===== src/rtl/reg_file_arbiter.sv =====
// reg_file_arbiter
//   Shares one register-file access port between two masters (M0, M1).
//   Contention is resolved round-robin. Each transaction issues exactly one
//   single-cycle WrEN or RdEN strobe. Reads wait for RdData_valid, bounded
//   by a timeout. Each master gets a one-cycle ack, read data and an error
//   flag.
//
//   Handshake (both masters): a master raises Mx_req with Mx_wr/Mx_addr/
//   Mx_wdata stable and holds them until it samples Mx_ack high. Mx_ack is a
//   single-cycle completion pulse. Mx_rdata and Mx_err are meaningful while
//   Mx_ack is high, and Mx_rdata holds until that master's next read.
//
// Ports
//   CLK, RST            clock; synchronous active-low reset
//   Mx_req/wr/addr/wdata  per-master request fields (x = 0, 1)
//   Mx_ack/rdata/err      per-master completion, read data, timeout flag
//   WrEN, RdEN          register-file strobes (one-cycle pulses)
//   Address, WrData     register-file address / write data (held between uses)
//   Rd_data, RdData_valid  register-file read return
//   busy                high whenever the FSM is not in IDLE
//   state_dbg           current FSM state (IDLE=0, WRITE=1, READ_WAIT=2, DONE=3)
module reg_file_arbiter #(
  parameter int Data_width    = 8,
  parameter int Address_width = 4,
  parameter int Timeout       = 15
) (
  input  logic                     CLK,
  input  logic                     RST,
  input  logic                     M0_req,
  input  logic                     M0_wr,
  input  logic [Address_width-1:0] M0_addr,
  input  logic [Data_width-1:0]    M0_wdata,
  output logic                     M0_ack,
  output logic [Data_width-1:0]    M0_rdata,
  output logic                     M0_err,
  input  logic                     M1_req,
  input  logic                     M1_wr,
  input  logic [Address_width-1:0] M1_addr,
  input  logic [Data_width-1:0]    M1_wdata,
  output logic                     M1_ack,
  output logic [Data_width-1:0]    M1_rdata,
  output logic                     M1_err,
  output logic                     WrEN,
  output logic                     RdEN,
  output logic [Address_width-1:0] Address,
  output logic [Data_width-1:0]    WrData,
  input  logic [Data_width-1:0]    Rd_data,
  input  logic                     RdData_valid,
  output logic                     busy,
  output logic [1:0]               state_dbg
);

  localparam int CntW = $clog2(Timeout) + 1;
  localparam logic [CntW-1:0] CntLast = CntW'(Timeout - 1);

  typedef enum logic [1:0] {
    IDLE      = 2'd0,
    WRITE     = 2'd1,
    READ_WAIT = 2'd2,
    DONE      = 2'd3
  } state_e;

  state_e                   state_q, state_d;
  logic                     owner_q, owner_d;   // 0 = M0, 1 = M1
  logic                     last_q, last_d;     // most recent owner
  logic [CntW-1:0]          cnt_q, cnt_d;
  logic                     wr_en_q, wr_en_d;
  logic                     rd_en_q, rd_en_d;
  logic [Address_width-1:0] addr_q, addr_d;
  logic [Data_width-1:0]    wdata_q, wdata_d;
  logic                     ack0_q, ack0_d, ack1_q, ack1_d;
  logic                     err0_q, err0_d, err1_q, err1_d;
  logic [Data_width-1:0]    rdata0_q, rdata0_d, rdata1_q, rdata1_d;
  logic                     busy_q, busy_d;

  logic any_req;
  logic grant_m1;
  logic grant_wr;
  logic rd_timeout;

  // On a tie the master that did not win last time is granted.
  assign any_req    = M0_req | M1_req;
  assign grant_m1   = M1_req & (~M0_req | ~last_q);
  assign grant_wr   = grant_m1 ? M1_wr : M0_wr;
  assign rd_timeout = (cnt_q == CntLast);

  // State register
  always_ff @(posedge CLK) begin
    if (!RST) begin
      state_q  <= IDLE;
      owner_q  <= 1'b0;
      last_q   <= 1'b1;
      cnt_q    <= '0;
      wr_en_q  <= 1'b0;
      rd_en_q  <= 1'b0;
      addr_q   <= '0;
      wdata_q  <= '0;
      ack0_q   <= 1'b0;
      ack1_q   <= 1'b0;
      err0_q   <= 1'b0;
      err1_q   <= 1'b0;
      rdata0_q <= '0;
      rdata1_q <= '0;
      busy_q   <= 1'b0;
    end else begin
      state_q  <= state_d;
      owner_q  <= owner_d;
      last_q   <= last_d;
      cnt_q    <= cnt_d;
      wr_en_q  <= wr_en_d;
      rd_en_q  <= rd_en_d;
      addr_q   <= addr_d;
      wdata_q  <= wdata_d;
      ack0_q   <= ack0_d;
      ack1_q   <= ack1_d;
      err0_q   <= err0_d;
      err1_q   <= err1_d;
      rdata0_q <= rdata0_d;
      rdata1_q <= rdata1_d;
      busy_q   <= busy_d;
    end
  end

  // Next-state logic
  always_comb begin
    state_d = state_q;
    case (state_q)
      IDLE:      if (any_req) state_d = grant_wr ? WRITE : READ_WAIT;
      WRITE:     state_d = DONE;
      READ_WAIT: if (RdData_valid || rd_timeout) state_d = DONE;
      DONE:      state_d = IDLE;
      default:   state_d = IDLE;
    endcase
  end

  // Registered-output logic. Strobes, acks and errors default low so each
  // is a single-cycle pulse; data outputs default to holding.
  always_comb begin
    owner_d  = owner_q;
    last_d   = last_q;
    cnt_d    = cnt_q;
    wr_en_d  = 1'b0;
    rd_en_d  = 1'b0;
    addr_d   = addr_q;
    wdata_d  = wdata_q;
    ack0_d   = 1'b0;
    ack1_d   = 1'b0;
    err0_d   = 1'b0;
    err1_d   = 1'b0;
    rdata0_d = rdata0_q;
    rdata1_d = rdata1_q;
    busy_d   = (state_d != IDLE);
    case (state_q)
      IDLE: begin
        if (any_req) begin
          owner_d = grant_m1;
          last_d  = grant_m1;
          addr_d  = grant_m1 ? M1_addr  : M0_addr;
          wdata_d = grant_m1 ? M1_wdata : M0_wdata;
          if (grant_wr) begin
            wr_en_d = 1'b1;
          end else begin
            rd_en_d = 1'b1;
            cnt_d   = '0;
          end
        end
      end
      WRITE: begin
        if (owner_q) ack1_d = 1'b1;
        else         ack0_d = 1'b1;
      end
      READ_WAIT: begin
        // Valid data on the final wait cycle takes priority over the timeout.
        if (RdData_valid) begin
          if (owner_q) begin
            rdata1_d = Rd_data;
            ack1_d   = 1'b1;
          end else begin
            rdata0_d = Rd_data;
            ack0_d   = 1'b1;
          end
        end else if (rd_timeout) begin
          if (owner_q) begin
            rdata1_d = '0;
            ack1_d   = 1'b1;
            err1_d   = 1'b1;
          end else begin
            rdata0_d = '0;
            ack0_d   = 1'b1;
            err0_d   = 1'b1;
          end
        end else begin
          cnt_d = cnt_q + CntW'(1);
        end
      end
      default: ;
    endcase
  end

  assign WrEN      = wr_en_q;
  assign RdEN      = rd_en_q;
  assign Address   = addr_q;
  assign WrData    = wdata_q;
  assign M0_ack    = ack0_q;
  assign M1_ack    = ack1_q;
  assign M0_err    = err0_q;
  assign M1_err    = err1_q;
  assign M0_rdata  = rdata0_q;
  assign M1_rdata  = rdata1_q;
  assign busy      = busy_q;
  assign state_dbg = state_q;

endmodule


===== config.mk =====
export PLATFORM = asap7
export DESIGN_NAME = reg_file_arbiter
export DESIGN_NICKNAME = d
export VERILOG_FILES = /design/src/rtl/reg_file_arbiter.sv
export SDC_FILE = /design/constraint.sdc
export NUM_CORES = 1
export LEC_CHECK = 0
export BUFFER_PORTS_ARGS = -buffer_cell BUFx2_ASAP7_75t_R
export CORE_MARGIN = 1.2
export CORE_UTILIZATION = 55
export CORNER = WC
export CTS_BUF_LIST = BUFx2_ASAP7_75t_R BUFx4_ASAP7_75t_R BUFx8_ASAP7_75t_R
export CTS_CLUSTER_DIAMETER = 10
export CTS_CLUSTER_SIZE = 8
export DETAILED_ROUTE_END_ITERATION = 7
export GPL_ROUTABILITY_DRIVEN = 0
export PLACE_DENSITY = 0.84
export SLEW_MARGIN = 30
export SYNTH_ARGS = -nofsm -noshare
export SYNTH_HDL_FRONTEND = slang
export SYNTH_SLANG_ARGS = --single-unit
export TNS_END_PERCENT = 50

===== constraint.sdc =====
# times in ps, capacitances in fF
create_clock -name CLK -period 827 [get_ports CLK]
set_input_delay 206.75 -clock CLK [delete_from_list [all_inputs] [get_ports CLK]]
set_output_delay 206.75 -clock CLK [all_outputs]
set_load 0.5 [all_outputs]

==> run metrics <==
worst vdd ir between 1 and 1.5 mV; post-route setup TNS 0 ps; Max-cap violations 0; Seq/Total Area, Yosys 39.0%; DR vias/cell 5.98; first-pass GRT wire length approximately 960 um; clk buf depth 2; final setup fails 0; IO Port Bufs 75; Fill cells 331; height of the chip just over 10 um; startpoint types register; WP data arrival ~270 ps; crit-path max FO 6; Worst-Margin Slew 172 ps; Initial Util 56.7%; final hold vios 0; Total Die Area 103 sq um; Post-Syn Area per Cell 0.121 sq um; Ports 76; CP Class reg2out; Psw 0.0506 mW; hold crit path type reg2reg; core region area roughly 58 sq um; postcts setup bufs 0; ratio of cells with drive above 1 in the final layout about 51%; Max Clock Freq 2120 MHz; area leader, netlist DFFHQNx1; sequential share of power 44.2%; GRT Total Usage 7.25%; Synth top area share 39.0%; Post-synth top cells DFFHQNx1, INVx1, AND2x2, OA21x2; post-place setup slack 303 ps; Layout Nets 365; clock network fraction of design power between 10% and 20%; Wirelength per Cell 1.56 um; synth-to-layout area growth 16.2%; RSZ-0062 raised after global routing no; Hold Buf Count CTS 0; largest net degree at the start of global routing 46; Slew HR a little under half; Worst-path clk slew approximately 62 ps; CTS sink count 44; Comb pwr share 39.3%; minimum clock period 472 ps; register bit total from synthesis 44; remaining design rule violation count 0; CTS Buf Count 5; ranking of synthesized cells by area DFFHQNx1, AND2x2, OA21x2, OA211x2, INVx1; Syn Nets 311; count leader, synth DFFHQNx1; Sw Share 31.0%; DR pass1 iterations 4; DP HPWL 461 um; CP Capture Type output port; critical-path cell list INVx1, BUFx2; Leak 507 nW; DR vias approximately 2300; worst-skew pair later-pin latency just over 80 ps; Yosys warning total 1; Int Power 0.112 mW; synthesized cell area 32.9 sq um; clock skew 7.93 ps; CTS tree done; final worst slack between 300 and 400 ps; Max stage delay cell, worst path DFFHQNx1; post-route ant nets 0; outcome finished, final reports clean; Iteration-0 DRC Markers 30; crit-path max cell delay ~120 ps; row count 28; drt total wl 598 um; number of diodes 0; Final Cycle Share 57.1%; library cells used by synthesis 28; Async S/R FF share, synth 0%; post-cts sizing count 0; Req. time, crit path about 620 ps; top_reg_cell synth DFFHQNx1; vias in the first global route ~2300; max-slew violation count 0; die span in x 10.1 um; PwrDens roughly 4300 nW/um^2; Post-Syn Instances 272; global route total overflow 0; CTS root buffer BUFx2; H-tree Lvls 2; FF-to-FF setup slack 415 ps
==> power groups by stage <==
stage | combinational [mW] | sequential [mW] | clock [mW]
3_5_place_dp | 0.0643 | 0.0745 | 0
6_report | 0.0642 | 0.0722 | 0.0269
3_3_place_gp | 0.0638 | 0.0743 | 0
4_1_cts | 0.0645 | 0.0722 | 0.0274
2_1_floorplan | 0.0569 | 0.0738 | 0
5_1_grt | 0.0684 | 0.0728 | 0.0290
==> stage by stage <==
stage / cells / power, mW / hold slack (ps) / util [%] / instance area, sq um
after global placement: 373 / 0.138 / 104 / 64.1 / 37.1
after floorplan: 272 / 0.131 / 98.7 / - / 32.9
after detailed placement: 373 / 0.139 / 104 / 64.1 / 37.1
after CTS: 381 / 0.164 / 95.2 / 65.4 / 37.9
final: 383 / 0.163 / 93.7 / 65.9 / 38.2
after global routing: 383 / 0.170 / 97.1 / 65.9 / 38.2
==> path summary, 6_finish.rpt <==
path / to / start / depth (start not counted)
setup / recovery: state_dbg[0] / state_dbg[0] / 2
hold / removal: M0_ack / owner_q / 1
setup reg to reg: M0_rdata[6] / cnt_q[1] / 5
hold reg to reg: M0_ack / owner_q / 1
==> metal layers <==
metal	GRT usage (%)	vias up	part of all wire (%)	wire length, um
M1	-	982	-	-
M2	15.2	1124	36	216
M3	13.4	137	46	273
M4	2.90	48	11	65
M5	4.23	0	7.0	42
M6	0	0	0	0
M7	0	-	0	0
==> sequential cells by signal, summed over array words and instances (netlist names), 2 cells and up <==
signal	count
WrData	8
M1_rdata	8
cnt_q	5
Address	4
state_dbg	2
M0_rdata	8
==> cells by family after synthesis <==
kind of cell    count (synthesis)  share of synthesized area [%]
simple gates                   95                           26.6
flops                          44                           39.0
buf+inv                        77                           15.1
compound gates                 56                           19.3
==> worst max-delay path: cells and delay by family, from the launching register on <==
| family | cells | cell delay [ps] |
|---|---|---|
| flip-flops | 1 | 117 |
| buffers and inverters | 2 | 67 |
==> layout by cell type, fill, tap and decap left out, drive strengths merged, types with 4 or more instances in the layout <==
cell,netlist,final
BUF,30,84
INV,47,48
DFFHQN,44,44
AND2,32,32
OA21,23,23
AND3,22,22
NOR2,18,18
OA211,17,17
OR3,14,14
AO21,5,5
AO32,4,4
AND5,4,4
==> area by class of cell <==
type                            count  area (sq um)  area share, %
Multi-Input combinational cell    151          15.1           39.5
Sequential cell                    44          12.8           33.6
Timing Repair Buffer               77          5.76           15.1
Inverter                           47          2.13           5.57
Tap cell                           56          1.63           4.27
Clock buffer                        7         0.714           1.87
Clock inverter                      1        0.0729          0.191
Note: power is estimated with default switching activity, not from simulation.
